$ cat src/rtl/pipeline_pkg.sv
// Shared encodings for the MIPS pipeline: ALUOP, funct and ALU control codes,
// plus the bit positions inside the packed wb/m control fields.
package pipeline_pkg;

  localparam logic [1:0] ALUOP_ADD   = 2'b00;
  localparam logic [1:0] ALUOP_SUB   = 2'b01;
  localparam logic [1:0] ALUOP_RTYPE = 2'b10;

  localparam logic [5:0] FUNCT_ADD = 6'b100000;
  localparam logic [5:0] FUNCT_SUB = 6'b100010;
  localparam logic [5:0] FUNCT_AND = 6'b100100;
  localparam logic [5:0] FUNCT_OR  = 6'b100101;
  localparam logic [5:0] FUNCT_SLT = 6'b101010;

  localparam logic [2:0] ALUCTL_AND   = 3'b000;
  localparam logic [2:0] ALUCTL_OR    = 3'b001;
  localparam logic [2:0] ALUCTL_ADD   = 3'b010;
  localparam logic [2:0] ALUCTL_PASS0 = 3'b011;
  localparam logic [2:0] ALUCTL_SUB   = 3'b110;
  localparam logic [2:0] ALUCTL_SLT   = 3'b111;

  localparam int WB_REGWRITE = 1;
  localparam int WB_MEMTOREG = 0;
  localparam int M_BRANCH    = 2;
  localparam int M_MEMREAD   = 1;
  localparam int M_MEMWRITE  = 0;

endpackage

$ cat src/rtl/alu.sv
// Combinational ALU for the execute stage; unknown control codes yield 0.
module alu
  import pipeline_pkg::*;
#(
  parameter int DW = 32
) (
  input  logic [DW-1:0] a,
  input  logic [DW-1:0] b,
  input  logic [2:0]    alu_ctl,
  output logic [DW-1:0] result,
  output logic          zero
);

  always_comb begin
    result = '0;
    case (alu_ctl)
      ALUCTL_AND: result = a & b;
      ALUCTL_OR:  result = a | b;
      ALUCTL_ADD: result = a + b;
      ALUCTL_SUB: result = a - b;
      ALUCTL_SLT: result = {{(DW-1){1'b0}}, ($signed(a) < $signed(b))};
      default:    result = '0;
    endcase
  end

  assign zero = (result == '0);

endmodule

$ cat src/rtl/iexecute.sv
// MIPS execute stage: ALU control decode, operand/destination muxes, branch
// target adder and the EX/MEM pipeline register.
module iexecute
  import pipeline_pkg::*;
#(
  parameter int DW = 32,
  parameter int RW = 5
) (
  input  logic          clk,
  input  logic          rst_n,
  input  logic          stall,
  input  logic          flush,
  input  logic [1:0]    wb_ctl,
  input  logic [2:0]    m_ctl,
  input  logic          regdst,
  input  logic          alusrc,
  input  logic [1:0]    aluop,
  input  logic [DW-1:0] npc,
  input  logic [DW-1:0] rdata1,
  input  logic [DW-1:0] rdata2,
  input  logic [DW-1:0] s_extend,
  input  logic [RW-1:0] instr_2016,
  input  logic [RW-1:0] instr_1511,
  output logic [1:0]    wb_ctlout,
  output logic          branch,
  output logic          memread,
  output logic          memwrite,
  output logic [DW-1:0] add_result,
  output logic          zero,
  output logic [DW-1:0] alu_result,
  output logic [DW-1:0] rdata2out,
  output logic [RW-1:0] muxout,
  output logic          pcsrc
);

  logic [2:0]    alu_ctl;
  logic [DW-1:0] alu_b;
  logic [DW-1:0] alu_res;
  logic          alu_zero;
  logic [DW-1:0] target;
  logic [RW-1:0] dest;

  always_comb begin
    alu_ctl = ALUCTL_PASS0;
    case (aluop)
      ALUOP_ADD: alu_ctl = ALUCTL_ADD;
      ALUOP_SUB: alu_ctl = ALUCTL_SUB;
      ALUOP_RTYPE: begin
        case (s_extend[5:0])
          FUNCT_ADD: alu_ctl = ALUCTL_ADD;
          FUNCT_SUB: alu_ctl = ALUCTL_SUB;
          FUNCT_AND: alu_ctl = ALUCTL_AND;
          FUNCT_OR:  alu_ctl = ALUCTL_OR;
          FUNCT_SLT: alu_ctl = ALUCTL_SLT;
          default:   alu_ctl = ALUCTL_PASS0;
        endcase
      end
      default: alu_ctl = ALUCTL_PASS0;
    endcase
  end

  assign alu_b  = alusrc ? s_extend : rdata2;
  assign target = npc + (s_extend << 2);
  assign dest   = regdst ? instr_1511 : instr_2016;

  alu #(.DW(DW)) u_alu (
    .a       (rdata1),
    .b       (alu_b),
    .alu_ctl (alu_ctl),
    .result  (alu_res),
    .zero    (alu_zero)
  );

  // Flush clears the datapath too so a bubble is fully deterministic.
  always_ff @(posedge clk or negedge rst_n) begin
    if (!rst_n) begin
      wb_ctlout  <= '0;
      branch     <= 1'b0;
      memread    <= 1'b0;
      memwrite   <= 1'b0;
      add_result <= '0;
      zero       <= 1'b0;
      alu_result <= '0;
      rdata2out  <= '0;
      muxout     <= '0;
      pcsrc      <= 1'b0;
    end else if (flush) begin
      wb_ctlout  <= '0;
      branch     <= 1'b0;
      memread    <= 1'b0;
      memwrite   <= 1'b0;
      add_result <= '0;
      zero       <= 1'b0;
      alu_result <= '0;
      rdata2out  <= '0;
      muxout     <= '0;
      pcsrc      <= 1'b0;
    end else if (!stall) begin
      wb_ctlout  <= {wb_ctl[WB_REGWRITE], wb_ctl[WB_MEMTOREG]};
      branch     <= m_ctl[M_BRANCH];
      memread    <= m_ctl[M_MEMREAD];
      memwrite   <= m_ctl[M_MEMWRITE];
      add_result <= target;
      zero       <= alu_zero;
      alu_result <= alu_res;
      rdata2out  <= rdata2;
      muxout     <= dest;
      pcsrc      <= m_ctl[M_BRANCH] & alu_zero;
    end
  end

endmodule

$ cat config.mk
export PLATFORM = ihp-sg13g2
export DESIGN_NAME = iexecute
export DESIGN_NICKNAME = d
export VERILOG_FILES = /design/src/rtl/pipeline_pkg.sv /design/src/rtl/alu.sv /design/src/rtl/iexecute.sv
export SDC_FILE = /design/constraint.sdc
export NUM_CORES = 1
export LEC_CHECK = 0
export BUFFER_PORTS_ARGS = -buffer_cell sg13g2_buf_2
export CAP_MARGIN = 5
export CORE_MARGIN = 24
export CORE_UTILIZATION = 60
export CTS_BUF_LIST = sg13g2_buf_16
export CTS_CLUSTER_DIAMETER = 200
export CTS_CLUSTER_SIZE = 5
export DETAILED_ROUTE_END_ITERATION = 8
export GPL_TIMING_DRIVEN = 0
export PLACE_DENSITY = 0.86
export SETUP_SLACK_MARGIN = 0.2
export SLEW_MARGIN = 20
export SYNTH_ARGS = -nofsm -noshare
export SYNTH_HDL_FRONTEND = slang
export SYNTH_SLANG_ARGS = --single-unit
$ cat constraint.sdc
create_clock -name clk -period 7.75 [get_ports clk]
set_input_delay 1.55 -clock clk [delete_from_list [all_inputs] [get_ports clk]]
set_output_delay 1.55 -clock clk [all_outputs]
set_load 0.05 [all_outputs]
$ cat ihp-sg13g2_excerpts/config.mk
# From ihp-sg13g2/config.mk (excerpt)
# A value set with ?= is a default, which the design's own settings replace.
export DONT_USE_CELLS += \
sg13g2_lgcp_1 \
sg13g2_sighold \
sg13g2_slgcp_1 \
sg13g2_dfrbp_2
export MIN_ROUTING_LAYER    ?= Metal2
export MAX_ROUTING_LAYER    ?= Metal5
$ cat ihp-sg13g2_excerpts/tech.lef
# From ihp-sg13g2/lef/sg13g2_tech.lef (excerpt)
LAYER Metal2
  TYPE ROUTING ;
  DIRECTION VERTICAL ;
  PITCH 0.48 ;
  WIDTH 0.20 ;
END Metal2
LAYER Metal3
  TYPE ROUTING ;
  DIRECTION HORIZONTAL ;
  PITCH 0.42 ;
  WIDTH 0.20 ;
END Metal3
LAYER Metal4
  TYPE ROUTING ;
  DIRECTION VERTICAL ;
  PITCH 0.48 ;
  WIDTH 0.20 ;
END Metal4
LAYER Metal5
  TYPE ROUTING ;
  DIRECTION HORIZONTAL ;
  PITCH 0.42 ;
  WIDTH 0.20 ;
END Metal5
# From ihp-sg13g2/lef/sg13g2_stdcell.lef (excerpt)
SITE CoreSite
  CLASS CORE ;
  SIZE 0.48 BY 3.78 ;
END CoreSite
$ cat ihp-sg13g2_excerpts/setRC.tcl
# From ihp-sg13g2/setRC.tcl (excerpt)
# kohm/um and pF/um, for estimates until the routed wires are extracted.
set_layer_rc -layer Metal2 -resistance 2.53519E-03 -capacitance 1.69121E-04
set_layer_rc -layer Metal3 -resistance 1.54329E-03 -capacitance 1.82832E-04
set_layer_rc -layer Metal4 -resistance 6.31424E-04 -capacitance 1.66454E-04
set_layer_rc -layer Metal5 -resistance 6.84051E-04 -capacitance 8.57431E-05
set_wire_rc -signal -resistance 2.07259E-03 -capacitance 1.73072E-04
set_wire_rc -clock -resistance 2.48603E-03 -capacitance 1.44812E-04
$ cat ihp-sg13g2_excerpts/cells.lib
/* Parts of the Liberty data used for synthesis and timing (excerpt, values as in the source). It
   holds, for a selection of cell families, the type with the most total area after synthesis (run
   1). It also covers part of the worst setup path after layout (run 1). Delay tables are given for
   some arcs of that path, cut to the rows and columns near its slews and loads. Where several
   tables fit an arc's edges, the slowest sets its delay; tables that set no delay on this path are
   left out. Other cells, attributes and tables are omitted. */
/* ihp-sg13g2/lib/sg13g2_stdcell_typ_1p20V_25C.lib */
library (sg13g2_stdcell_typ_1p20V_25C) {
  delay_model : table_lookup;
  capacitive_load_unit (1,pf);
  leakage_power_unit : "1pW";
  time_unit : "1ns";
  voltage_unit : "1V";
  nom_temperature : 25;
  nom_voltage : 1.2;
  operating_conditions (sg13g2_stdcell_typ_1p20V_25C) {
    process : 1;
    temperature : 25;
    voltage : 1.2;
  }
  lu_table_template (TIMING_DELAY_7x7ds1) {
    variable_1 : input_net_transition;
    variable_2 : total_output_net_capacitance;
  }
  cell (sg13g2_a21o_1) {
    area : 12.7008;
    pin (X) {
      direction : "output";
      function : "((A1*A2)+B1)";
      timing () {
        related_pin : "B1";
        timing_sense : positive_unate;
        timing_type : combinational;
        when : "(A1 * !A2)";
        cell_rise (TIMING_DELAY_7x7ds1) {
          index_1 ("0.0966, 0.174");
          index_2 ("0.001, 0.0234");
          values ( \
            "0.0869486, 0.154797", \
            "0.1082, 0.178382" \
          );
        }
      }
    }
    pin (A1) {
      direction : "input";
      capacitance : 0.00271758;
    }
    pin (A2) {
      direction : "input";
      capacitance : 0.00280734;
    }
    pin (B1) {
      direction : "input";
      capacitance : 0.00263163;
    }
  }
  cell (sg13g2_a21oi_1) {
    area : 9.072;
    cell_leakage_power : 114.477;
    pin (Y) {
      direction : "output";
      function : "!((A1*A2)+B1)";
    }
    pin (A1) {
      direction : "input";
      capacitance : 0.00301392;
    }
    pin (A2) {
      direction : "input";
      capacitance : 0.00304949;
    }
    pin (B1) {
      direction : "input";
      capacitance : 0.00287829;
    }
  }
  cell (sg13g2_and4_1) {
    area : 14.5152;
    pin (X) {
      direction : "output";
      function : "(A*B*C*D)";
      timing () {
        related_pin : "D";
        timing_sense : positive_unate;
        timing_type : combinational;
        cell_rise (TIMING_DELAY_7x7ds1) {
          index_1 ("0.0186, 0.0966");
          index_2 ("0.001, 0.0234");
          values ( \
            "0.139669, 0.222515", \
            "0.167619, 0.250848" \
          );
        }
      }
    }
    pin (A) {
      direction : "input";
      capacitance : 0.00236977;
    }
    pin (B) {
      direction : "input";
      capacitance : 0.00249579;
    }
    pin (C) {
      direction : "input";
      capacitance : 0.00249119;
    }
    pin (D) {
      direction : "input";
      capacitance : 0.00249915;
    }
  }
  cell (sg13g2_buf_8) {
    area : 23.5872;
    pin (X) {
      direction : "output";
      function : "A";
      timing () {
        related_pin : "A";
        timing_sense : positive_unate;
        timing_type : combinational;
        cell_rise (TIMING_DELAY_7x7ds1) {
          index_1 ("0.0186, 0.0966, 0.174, 0.3294");
          index_2 ("0.001, 0.1872");
          values ( \
            "0.0558704, 0.128711", \
            "0.0936785, 0.167695", \
            "0.118276, 0.194256", \
            "0.153844, 0.234287" \
          );
        }
      }
    }
    pin (A) {
      direction : "input";
      capacitance : 0.00856578;
    }
  }
  cell (sg13g2_dfrbpq_1) {
    area : 48.9888;
    cell_leakage_power : 510.516;
    pin (Q) {
      direction : "output";
      function : "IQ";
    }
    pin (CLK) {
      direction : "input";
      capacitance : 0.00276968;
    }
    pin (D) {
      direction : "input";
      capacitance : 0.00141962;
    }
    pin (RESET_B) {
      direction : "input";
      capacitance : 0.00508666;
    }
    ff (IQ,IQN) {
      clear : "RESET_B'";
      clocked_on : "CLK";
      next_state : "D";
    }
  }
  cell (sg13g2_nand2_1) {
    area : 7.2576;
    cell_leakage_power : 81.2456;
    pin (Y) {
      direction : "output";
      function : "!(A*B)";
      timing () {
        related_pin : "B";
        timing_sense : negative_unate;
        timing_type : combinational;
        cell_rise (TIMING_DELAY_7x7ds1) {
          index_1 ("0.0186, 0.0966");
          index_2 ("0.001, 0.0234");
          values ( \
            "0.0264791, 0.090237", \
            "0.0522366, 0.133473" \
          );
        }
      }
    }
    pin (A) {
      direction : "input";
      capacitance : 0.00288593;
    }
    pin (B) {
      direction : "input";
      capacitance : 0.00297812;
    }
  }
  cell (sg13g2_nor2_1) {
    area : 7.2576;
    cell_leakage_power : 82.9235;
    pin (Y) {
      direction : "output";
      function : "!(A+B)";
      timing () {
        related_pin : "B";
        timing_sense : negative_unate;
        timing_type : combinational;
        cell_rise (TIMING_DELAY_7x7ds1) {
          index_1 ("0.0966, 0.174, 0.3294, 0.6408");
          index_2 ("0.001, 0.0234, 0.039");
          values ( \
            "0.0583183, 0.203188, 0.293381", \
            "0.0706742, 0.236449, 0.327929", \
            "0.0875366, 0.294866, 0.395804", \
            "0.110238, 0.382659, 0.507416" \
          );
        }
      }
    }
    pin (A) {
      direction : "input";
      capacitance : 0.00304068;
    }
    pin (B) {
      direction : "input";
      capacitance : 0.00291906;
    }
  }
  cell (sg13g2_o21ai_1) {
    area : 9.072;
    cell_leakage_power : 126.64;
    pin (Y) {
      direction : "output";
      function : "!((A1+A2)*B1)";
    }
    pin (A1) {
      direction : "input";
      capacitance : 0.00337155;
    }
    pin (A2) {
      direction : "input";
      capacitance : 0.0033406;
    }
    pin (B1) {
      direction : "input";
      capacitance : 0.00320963;
    }
  }
}
# After elaboration in Yosys (flattened, before gate mapping)
# Index checks and enable logic that the tools add are counted.
# Widths: inputs -> output; s select.
[word_totals]
ram_bits = 0
memories = 0
romBits = 0
regBits = 108
in_bits = 151
latch_bits = 0
word_cells = 57
output_inout_bits = 108
[op_classes]
mul = 0
n_reduce_logical = 3
addsub = 3
eq_ne = 12
n_bitwise = 3
div_mod_pow = 0
magnitude_cmp = 1
mux = 25
n_shift = 0
[op_table]
columns = ["op", "n"]
rows = [
  ["$mux 32", 7],
  ["$pmux 32 s5", 1],
  ["$add 32x32->32", 2],
  ["$and 32x32->32", 1],
  ["$logic_not 32->1", 1],
  ["$lt 32x32->1", 1],
  ["$or 32x32->32", 1],
  ["$sub 32x32->32", 1],
  ["$eq 6x6->1 const B", 5],
  ["$mux 5", 3],
  ["$pmux 3 s5", 1],
  ["$mux 1", 10],
  ["$pmux 3 s3", 1],
  ["$eq 3x3->1 const B", 2],
  ["$mux 2", 2],
  ["$eq 3x1->1 const B", 1],
  ["$eq 3x2->1 const B", 1],
  ["$logic_not 3->1", 1],
  ["$eq 2x1->1 const B", 1],
  ["$eq 2x2->1 const B", 1],
  ["$logic_not 2->1", 1],
  ["$ne 2x1->1 const B", 1],
  ["$and 1x1->1", 1],
]

# Longest topological paths before layout
# Gate-level depths: netlist (run 1).
[logic_depth]
depth_word = 9
mapped_depth = 25
mapped_depth_nobuf = 17

# Modules after synthesis
# From an unflattened synthesis (run 1), not the netlist that was laid out.
[unflattened]
hier_cells = 1757
hier_area_um2 = 21388.8
[modules_own_cells]
columns = ["module", "cells_per_inst", "seq_area_each_um2", "area_per_inst_um2", "n_inst"]
rows = [
  ["iexecute", 823, 5290.8, 12129.2, 1],
  ["alu", 934, 0.0, 9259.7, 1],
]

# Least setup slack after synthesis (run 1)
# No wires, ideal clock.
[synth_path]
path_kind = "input to register"
startpoint = "in alusrc"
endpoint = "reg pcsrc"
path_slack_ns = 3.528
path_buffers = 8
arrival_time_ns = 4.104
path_stages = 25
setup_ns = 0.118
required_ns = 7.632
cell_sequence = "buf_16 > mux2_1 > buf_4 > o21ai_1 > a221oi_1 > buf_4 > o21ai_1 > buf_4 > nand4_1 > buf_4 > and4_1 > buf_4 > nor3_2 > o21ai_1 > and3_2 > buf_4 > o21ai_1 > buf_2 > and2_1 > a221oi_1 > nand4_1 > nor4_2 > nand4_1 > nor4_2 > a21o_1"
[synth_between]
elab_chain_cells = 7
[synth_lines]
columns = ["item", "line_no", "rtl"]
rows = [
  ["start: declaration", "iexecute.sv:16", "input logic alusrc,"],
  ["$mux 32 (*)", "iexecute.sv:62", "assign alu_b = alusrc ? s_extend : rdata2;"],
  ["$sub 32x32->32, or another cell as far along", "alu.sv:20", "ALUCTL_SUB: result = a - b;"],
  ["$pmux 32 s5 (*)", "alu.sv:16", "case (alu_ctl)"],
  ["$logic_not 32->1 (*)", "alu.sv:26", "assign zero = (result == '0);"],
  ["$and 1x1->1 (*)", "iexecute.sv:108", "pcsrc <= m_ctl[M_BRANCH] & alu_zero;"],
  ["$mux 1 (*)", "iexecute.sv:98", "end else if (!stall) begin"],
  ["$mux 1 (*)", "iexecute.sv:87", "end else if (flush) begin"],
  ["end signal: assignment", "iexecute.sv:108", ""],
  ["end: declaration", "iexecute.sv:33", "output logic pcsrc"],
]
# Every way passes the cells marked *; elsewhere a longest branch is shown, timed or not. The select of a mux whose other input is x is not followed.
# A chain may end at the register's enable or synchronous reset.

# Final worst setup path (run 1)
# Same ends and word-level chain as after synthesis.

# The excerpt's cells in the synthesized netlist (run 1)
[synth_cells_by_type]
columns = ["cell_type", "n", "total_area_um2"]
rows = [
  ["dfrbpq_1", 108, 5290.8],
  ["a21oi_1", 209, 1896.0],
  ["nand2_1", 224, 1625.7],
  ["nor2_1", 203, 1473.3],
  ["o21ai_1", 157, 1424.3],
  ["a21o_1", 55, 698.5],
  ["buf_8", 11, 259.5],
  ["and4_1", 16, 232.2],
  ["other types (29)", 829, 8791.5],
  ["total", 1812, 21691.9],
]

# Worst setup path after layout (run 1), arc by arc
# Loads are pin plus wire capacitance. Wire resistance can move a delay away from a plain table lookup.
[layout_launch]
path_kind = "input to register"
port_arrival_ns = 1.5500
[layout_path_arcs]
columns = ["cell_type", "arc", "edge_in_out", "input_wire_delay_ns", "in_slew_ns", "fanout", "load_pF", "arc_delay_ns"]
rows = [
  ["buf_16", "A -> X", "rise -> rise", 0.0003, 0.0005, 6, 0.0670, 0.0598],
  ["buf_8", "A -> X", "rise -> rise", 0.0015, 0.0288, 3, 0.0176, 0.0673],
  ["buf_1", "A -> X", "rise -> rise", 0.0000, 0.0225, 8, 0.0575, 0.2110],
  ["buf_8", "A -> X", "rise -> rise", 0.0015, 0.2386, 3, 0.0242, 0.1427],
  ["buf_1", "A -> X", "rise -> rise", 0.0001, 0.0353, 8, 0.0546, 0.2092],
  ["buf_8", "A -> X", "rise -> rise", 0.0011, 0.2268, 3, 0.0149, 0.1361],
  ["buf_1", "A -> X", "rise -> rise", 0.0002, 0.0310, 8, 0.0513, 0.1982],
  ["buf_8", "A -> X", "rise -> rise", 0.0005, 0.2132, 3, 0.0236, 0.1365],
  ["buf_1", "A -> X", "rise -> rise", 0.0002, 0.0339, 8, 0.0470, 0.1873],
  ["buf_4", "A -> X", "rise -> rise", 0.0006, 0.1961, 3, 0.0224, 0.1667],
  ["buf_1", "A -> X", "rise -> rise", 0.0001, 0.0458, 8, 0.0403, 0.1739],
  ["buf_1", "A -> X", "rise -> rise", 0.0001, 0.1691, 3, 0.0238, 0.1703],
  ["(+4 left out)", "n/a", "n/a", "n/a", "n/a", "n/a", "n/a", "n/a"],
  ["a221oi_1", "A1 -> Y", "fall -> rise", 0.0000, 0.0592, 1, 0.0030, 0.1394],
  ["buf_1", "A -> X", "rise -> rise", 0.0000, 0.1121, 4, 0.0177, 0.1366],
  ["nor3_1", "C -> Y", "rise -> fall", 0.0002, 0.0810, 1, 0.0048, 0.0542],
  ["nand2_1", "B -> Y", "fall -> rise", 0.0000, 0.0744, 1, 0.0040, 0.0552],
  ["nand4_1", "C -> Y", "rise -> fall", 0.0000, 0.0401, 2, 0.0177, 0.2199],
  ["nor2_1", "B -> Y", "fall -> rise", 0.0002, 0.2220, 1, 0.0045, 0.1035],
  ["and4_1", "D -> X", "rise -> rise", 0.0000, 0.0864, 1, 0.0088, 0.1928],
  ["nand4_1", "B -> Y", "rise -> fall", 0.0001, 0.0627, 1, 0.0133, 0.1852],
  ["nor4_2", "B -> Y", "fall -> rise", 0.0003, 0.2061, 1, 0.0043, 0.1734],
  ["nand4_1", "D -> Y", "rise -> fall", 0.0000, 0.1197, 2, 0.0218, 0.2839],
  ["nor4_2", "C -> Y", "fall -> rise", 0.0005, 0.3065, 1, 0.0057, 0.1821],
  ["a21o_1", "B1 -> X", "rise -> rise", 0.0000, 0.1405, 1, 0.0064, 0.1156],
]
[layout_capture]
arrival_time_ns = 5.9947
required_ns = 7.8513
path_slack_ns = 1.8566

==> results of run 1 <==
cell usage in the layout (no fill, tap or decap), types with 17 or more instances in the layout:
cell        n
buf_1     288
nand2_1   224
buf_2     214
a21oi_1   209
nor2_1    203
o21ai_1   157
dfrbpq_1  108
xnor2_1    81
inv_1      63
a21o_1     55
nand3_1    53
nor3_1     52
a221oi_1   43
and2_1     42
mux2_1     37
nor2b_1    32
a22oi_1    29
nand4_1    26
or2_1      25
nand2b_1   23
buf_4      21
buf_16     19
and3_1     19
xor2_1     19
nor4_1     17
critical path, cell delays in order:
cell and delay [ps]:
buf_16 60, buf_8 70, buf_1 210, buf_8 140
buf_1 210, buf_8 140, buf_1 200, buf_8 140
buf_1 190, buf_4 170, buf_1 170, buf_1 170
buf_1 210, buf_1 180, buf_1 240, nand2_1 100
a221oi_1 140, buf_1 140, nor3_1 50, nand2_1 60
nand4_1 220, nor2_1 100, and4_1 190, nand4_1 190
nor4_2 170, nand4_1 280, nor4_2 180, a21o_1 120
area by class of cell:
type / count / area (um^2)
buffer: 233 / 2146
clock buffer: 17 / 771.1
clock inverter: 4 / 21.77
fill: 1752 / 10180
inverter: 59 / 321.1
multi-input combinational: 1412 / 13930
sequential: 108 / 5291
timing repair buffer: 303 / 2540
power groups by stage:
stage                     Clock (mW)  Sequential [mW]  Combinational, mW
after CTS                      0.482            0.817              0.596
final                          0.484            0.818              0.610
after global routing           0.502            0.820              0.656
after floorplan                    0            0.883              0.355
after detailed placement           0            0.822              0.591
after global placement             0            0.823              0.558
layer usage:
layer   share of wire  track usage  wire length, um  vias to the layer above
Metal5         0.0016            0              108                        -
Metal4           0.11      0.01802             7700                       21
Metal3           0.44       0.2396            29880                     1029
Metal2           0.44       0.3696            29800                     6742
Metal1              -            -                -                     6899
metrics by stage:
| step | power (mW) | utilization | instances | setup WS [ps] | cell area [um^2] |
|---|---|---|---|---|---|
| final | 1.911 | 0.7108 | 2136 | 1857 | 25030 |
| after global routing | 1.977 | 0.7108 | 2136 | 1590 | 25030 |
| after CTS | 1.895 | 0.7108 | 2136 | 2012 | 25030 |
| after detailed placement | 1.414 | 0.6883 | 2115 | 1794 | 24230 |
| after global placement | 1.381 | 0.6646 | 2000 | 2859 | 23400 |
| after floorplan | 1.238 | - | 1812 | 3528 | 21690 |
worst paths after layout:
path,from,slack (ps),to
setup / recovery,alusrc,1860,pcsrc
hold reg to reg,muxout[2],300,muxout[2]
setup reg to reg,alu_result[15],7170,alu_result[15]
min in group asynchronous,rst_n,1770,alu_result[27]
max in group asynchronous,rst_n,5370,rdata2out[22]
hold / removal,muxout[2],300,muxout[2]
sequential cells by signal, indices dropped and copies added (netlist names):
name / cells
add_result: 32
alu_result: 32
branch: 1
memread: 1
memwrite: 1
muxout: 5
pcsrc: 1
rdata2out: 32
wb_ctlout: 2
zero: 1
logic make-up (layout without fill, tap and decap cells):
logic type / after synthesis / count (layout)
AND/OR/NAND/NOR: 777 / 777
AO/OA/AOI/OAI: 498 / 498
buffers and inverters: 292 / 616
flip-flops: 108 / 108
XOR/XNOR: 100 / 100
multiplexers: 37 / 37
Yosys cell counts (all sizes together):
library cell  number  area (um^2)
mux2              37        671.3
nand3b             7        88.91
and2              42        381.0
nor2             208         1528
inv               59        321.1
a21o              55        698.5
nor4              26        381.0
or3                5        63.50
nand4             26        283.0
or2               25        226.8
and4              16        232.2
a221oi            43        624.2
o21ai            157         1424
nor3              59        586.1
nand2            226         1647
xnor2             81         1176
buf              233         2146
dfrbpq           108         5291
and3              20        254.0
nand3             53        480.8
a22oi             29        314.6
xor2              19        275.8
a21oi            214         1969
nor2b             33        303.0
or4                8        116.1
nand2b            23        208.7
==> flow_metrics.env, run 1 <==
export IMPL_rsz0062_at_grt="no"
export IMPL_synth_cell_types=37
export IMPL_initial_core_util=0.6162
export IMPL_setup_viol=0
export IMPL_insertion_delay_ps=220
export IMPL_violations="fanout limit"
export IMPL_synth_compound_area_share=0.2319
export IMPL_fmaxAchievable_ghz=0.1697
export IMPL_power_frac_seq=0.428
export IMPL_die_w_um=238.1
export IMPL_clk_pin_slew_ps=30
export IMPL_cts_root_buf="buf_16"
export IMPL_vias=14691
export IMPL_taps=0
export IMPL_powerDensity_mw_per_mm2=76.38
export IMPL_synth_comb_area_leader="simple AND/OR/NAND/NOR gates"
export IMPL_postCtsSetupBuffers=0
export IMPL_ant_nets=0
export IMPL_period_share=0.7604
export IMPL_p_sw_frac=0.2959
export IMPL_routed_via_density=6.878
export IMPL_drt_iter0_drc=1533
export IMPL_worst_setup_path_end_kind="flop"
export IMPL_cts_max_level=4
export IMPL_cts_tree="built"
export IMPL_p_switching_mw=0.5656
export IMPL_p_comb_frac=0.319
export IMPL_grt_total_usage=0.1529
export IMPL_worstPathArrival_ps=5990
export IMPL_whs_ps=297.0
export IMPL_slew_headroom=0.8262
export IMPL_synth_simple_area_share=0.3126
export IMPL_port_buffers=188
export IMPL_leakage_nw=786.9
export IMPL_cts_resized=0
export IMPL_drv_cap=0
export IMPL_rows=49
export IMPL_finalHoldViolCount=0
export IMPL_first_pass_iters=5
export IMPL_dieArea_mm2=0.05671
export IMPL_diodes=0
export IMPL_fin_skew_ps=0
export IMPL_gp_congestion=0.6260
export IMPL_drc=0
export IMPL_overflow=0
export IMPL_ios=259
export IMPL_numCtsBuffers=17
export IMPL_drv_fanout=1
export IMPL_syn_inst=1812
export IMPL_setup_worst_path_start_class="primary input"
export IMPL_synth_mux_area_frac=0.03095
export IMPL_core_area_mm2=0.03521
export IMPL_grt_pass1_vias=13660
export IMPL_worst_pin_slew_ps=435.7
export IMPL_hold_class="flop to flop"
export IMPL_fin_setup_tns_ps=0
export IMPL_syn_nets=1963
export IMPL_wl_per_cell_um=31.60
export IMPL_syn2layout_area_growth_pct=15.36
export IMPL_final_min_clock_period_ps=5893
export IMPL_grt_pass1_wl_um=100600
export IMPL_drive_gt1_frac=0.1381
export IMPL_clockBufferDepth=2
export IMPL_required_ps=7850
export IMPL_cts_sink_count=108
export IMPL_nNetsFinal=2285
export IMPL_worstHoldPathCells=2
export IMPL_dp_hpwl_um=56840
export IMPL_cp_max_fo=8
export IMPL_ctsHoldBuffers=0
export IMPL_yosysWarnings=1
export IMPL_antenna_found_initial=0
export IMPL_status="finished with violations"
export IMPL_wl_um=67500
export IMPL_ys_seq_area_frac=0.2439
export IMPL_synth_seq_cells=108
export IMPL_syn_avg_cell_area_um2=11.97
export IMPL_fp_dieH_um=238.1
export IMPL_synth_xor_area_share=0.06692
export IMPL_vdd_ir_drop_max_mv=1.910
export IMPL_pwr_share_clk=0.253
export IMPL_r2r_cells=3
export IMPL_maxSlewViolCount=0
export IMPL_path_class="primary input to flop"
export IMPL_synthesis_area_mm2=0.02169
export IMPL_grt_max_degree=17
export IMPL_p_int_mw=1.345
Note: power is estimated with default switching activity, not from simulation.
==> run 2: changes to the inputs <==
- CORE_UTILIZATION: 60 -> 59
- PLACE_DENSITY: 0.86 -> 0.85
- clock period: 7.75 -> 6 ns (I/O delays scaled with it)
==> run 2 against run 1 <==
The flow still finishes with violations (fanout limit). Cell count unchanged. Sequential power up 30%. Non-clock buffer count unchanged. Wire length up 0.54%. Clock skew unchanged. Cell area unchanged. Sequential share of layout area unchanged. Largest cell class unchanged. Largest power group unchanged.
==> flow_metrics.env, run 2 (synthesis gave the netlist of run 1 again) <==
export IMPL_cpPeakStageDelay_ps=260
export IMPL_fin_setup_tns_ps=0
export IMPL_clockBufferDepth=2
export IMPL_nNetsFinal=2285
export IMPL_maxSlewViolCount=0
export IMPL_crit_slowest_cell="nand4_1"
export IMPL_drv_fanout=1
export IMPL_required_ps=6100
export IMPL_powerDensity_mw_per_mm2=98.77
export IMPL_rsz0062_at_grt="no"
export IMPL_cts_resized=0
export IMPL_routed_via_density=6.905
export IMPL_largestRegisters="add_result (32), alu_result (32), rdata2out (32)"
export IMPL_first_pass_iters=5
export IMPL_startpoint="alusrc"
export IMPL_cts_tree="built"
export IMPL_fp_dieH_um=239.8
export IMPL_cts_sink_count=108
export IMPL_postCtsSetupBuffers=0
export IMPL_hp_start="muxout[3]"
export IMPL_finalHoldViolCount=0
export IMPL_grt_pass1_vias=13543
export IMPL_design_area_mm2=0.02503
export IMPL_rows=50
export IMPL_syn2layout_area_growth_pct=15.36
export IMPL_violations="fanout limit"
export IMPL_cpMostUsedCell="buf_1"
export IMPL_power_mw=2.472
export IMPL_overflow=0
export IMPL_initial_core_util=0.5993
export IMPL_layout_common_cells="buf_1 (288), nand2_1 (224), buf_2 (214)"
export IMPL_dieArea_mm2=0.05748
export IMPL_port_buffers=188
export IMPL_fin_skew_ps=0
export IMPL_cts_root_buf="buf_16"
export IMPL_numCtsBuffers=17
export IMPL_grt_total_usage=0.1505
export IMPL_ios=259
export IMPL_wl_per_cell_um=31.77
export IMPL_insertion_delay_ps=220
export IMPL_cts_max_level=4
export IMPL_path_class="primary input to flop"
export IMPL_drive_gt1_frac=0.1381
export IMPL_ant_nets=0
export IMPL_hold_class="flop to flop"
export IMPL_diodes=0
export IMPL_final_common_cell="buf_1"
export IMPL_drv_cap=0
export IMPL_core_area_mm2=0.03620
export IMPL_wl_um=67860
export IMPL_worstPathArrival_ps=5600
export IMPL_period_share=0.9173
export IMPL_antenna_found_initial=0
export IMPL_ctsHoldBuffers=0
export IMPL_cp_max_fo=8
export IMPL_worstReg2RegStart="alu_result[15]"
export IMPL_vias=14750
export IMPL_die_w_um=239.8
export IMPL_slew_headroom=0.7962
export IMPL_fmaxAchievable_ghz=0.1817
export IMPL_setup_viol=0
export IMPL_dp_hpwl_um=57120
export IMPL_taps=0
export IMPL_final_min_clock_period_ps=5504
export IMPL_worst_setup_path_end_kind="flop"
export IMPL_drt_iter0_drc=1455
export IMPL_gp_congestion=0.6135
export IMPL_grt_pass1_wl_um=99500
export IMPL_vdd_ir_drop_max_mv=2.511
export IMPL_worst_pin_slew_ps=511.1
export IMPL_setup_worst_path_start_class="primary input"
export IMPL_drc=0
export IMPL_placed_area_mm2=0.02423
export IMPL_clk_pin_slew_ps=30
export IMPL_status="finished with violations"
export IMPL_leakage_nw=843.9
export IMPL_grt_max_degree=17
==> run 2: cell counts in the layout (fill, tap and decap cells not counted) <==
No cell type changed its count.
==> run 2: cell type report <==
cell class / count / area (um^2)
multi-input combinational: 1412 / 13930
buffer: 233 / 2146
clock inverter: 4 / 21.77
timing repair buffer: 303 / 2540
fill: 1847 / 11170
sequential: 108 / 5291
inverter: 59 / 321.1
clock buffer: 17 / 771.1
==> run 2: power by group <==
group,switching (mW),internal [mW]
clock network,0.216,0.411
registers,0.0196,1.04
logic,0.498,0.290
==> run 2: per-layer routing <==
metal | vias up | wire length, um | track usage | share of wire
Metal4 | 26 | 7799 | 0.01781 | 0.11
Metal1 | 6902 | - | - | -
Metal3 | 965 | 29800 | 0.2331 | 0.44
Metal5 | - | 151 | 0 | 0.0022
Metal2 | 6857 | 30100 | 0.3668 | 0.44
==> run 2: through the flow <==
step           setup WS (ps)  hold WS, ps    util  std cells
2_1_floorplan           2128        423.1       -       1812
3_3_place_gp            1440        287.0  0.6464       2000
3_5_place_dp           415.9        287.8  0.6695       2115
4_1_cts                660.4        296.1  0.6914       2136
5_1_grt                336.1        310.0  0.6914       2136
6_report               496.2        300.0  0.6914       2136
==> run 2: worst max-delay path, delay by kind of cell <==
| family | cells | cell delay, ps |
|---|---|---|
| AO/OA/AOI/OAI | 2 | 250 |
| buffers and inverters | 16 | 2630 |
| AND/OR/NAND/NOR | 10 | 1510 |
==> run 2: path summary, 6_finish.rpt <==
| path | end | slack [ps] | cells after the start |
|---|---|---|---|
| max in group asynchronous | alu_result[11] | 3870 | 5 |
| max reg2reg | alu_result[15] | 5420 | 3 |
| max | pcsrc | 500 | 28 |
| min reg2reg | muxout[3] | 300 | 2 |
| min in group asynchronous | memread | 1520 | 3 |
| min | muxout[3] | 300 | 2 |
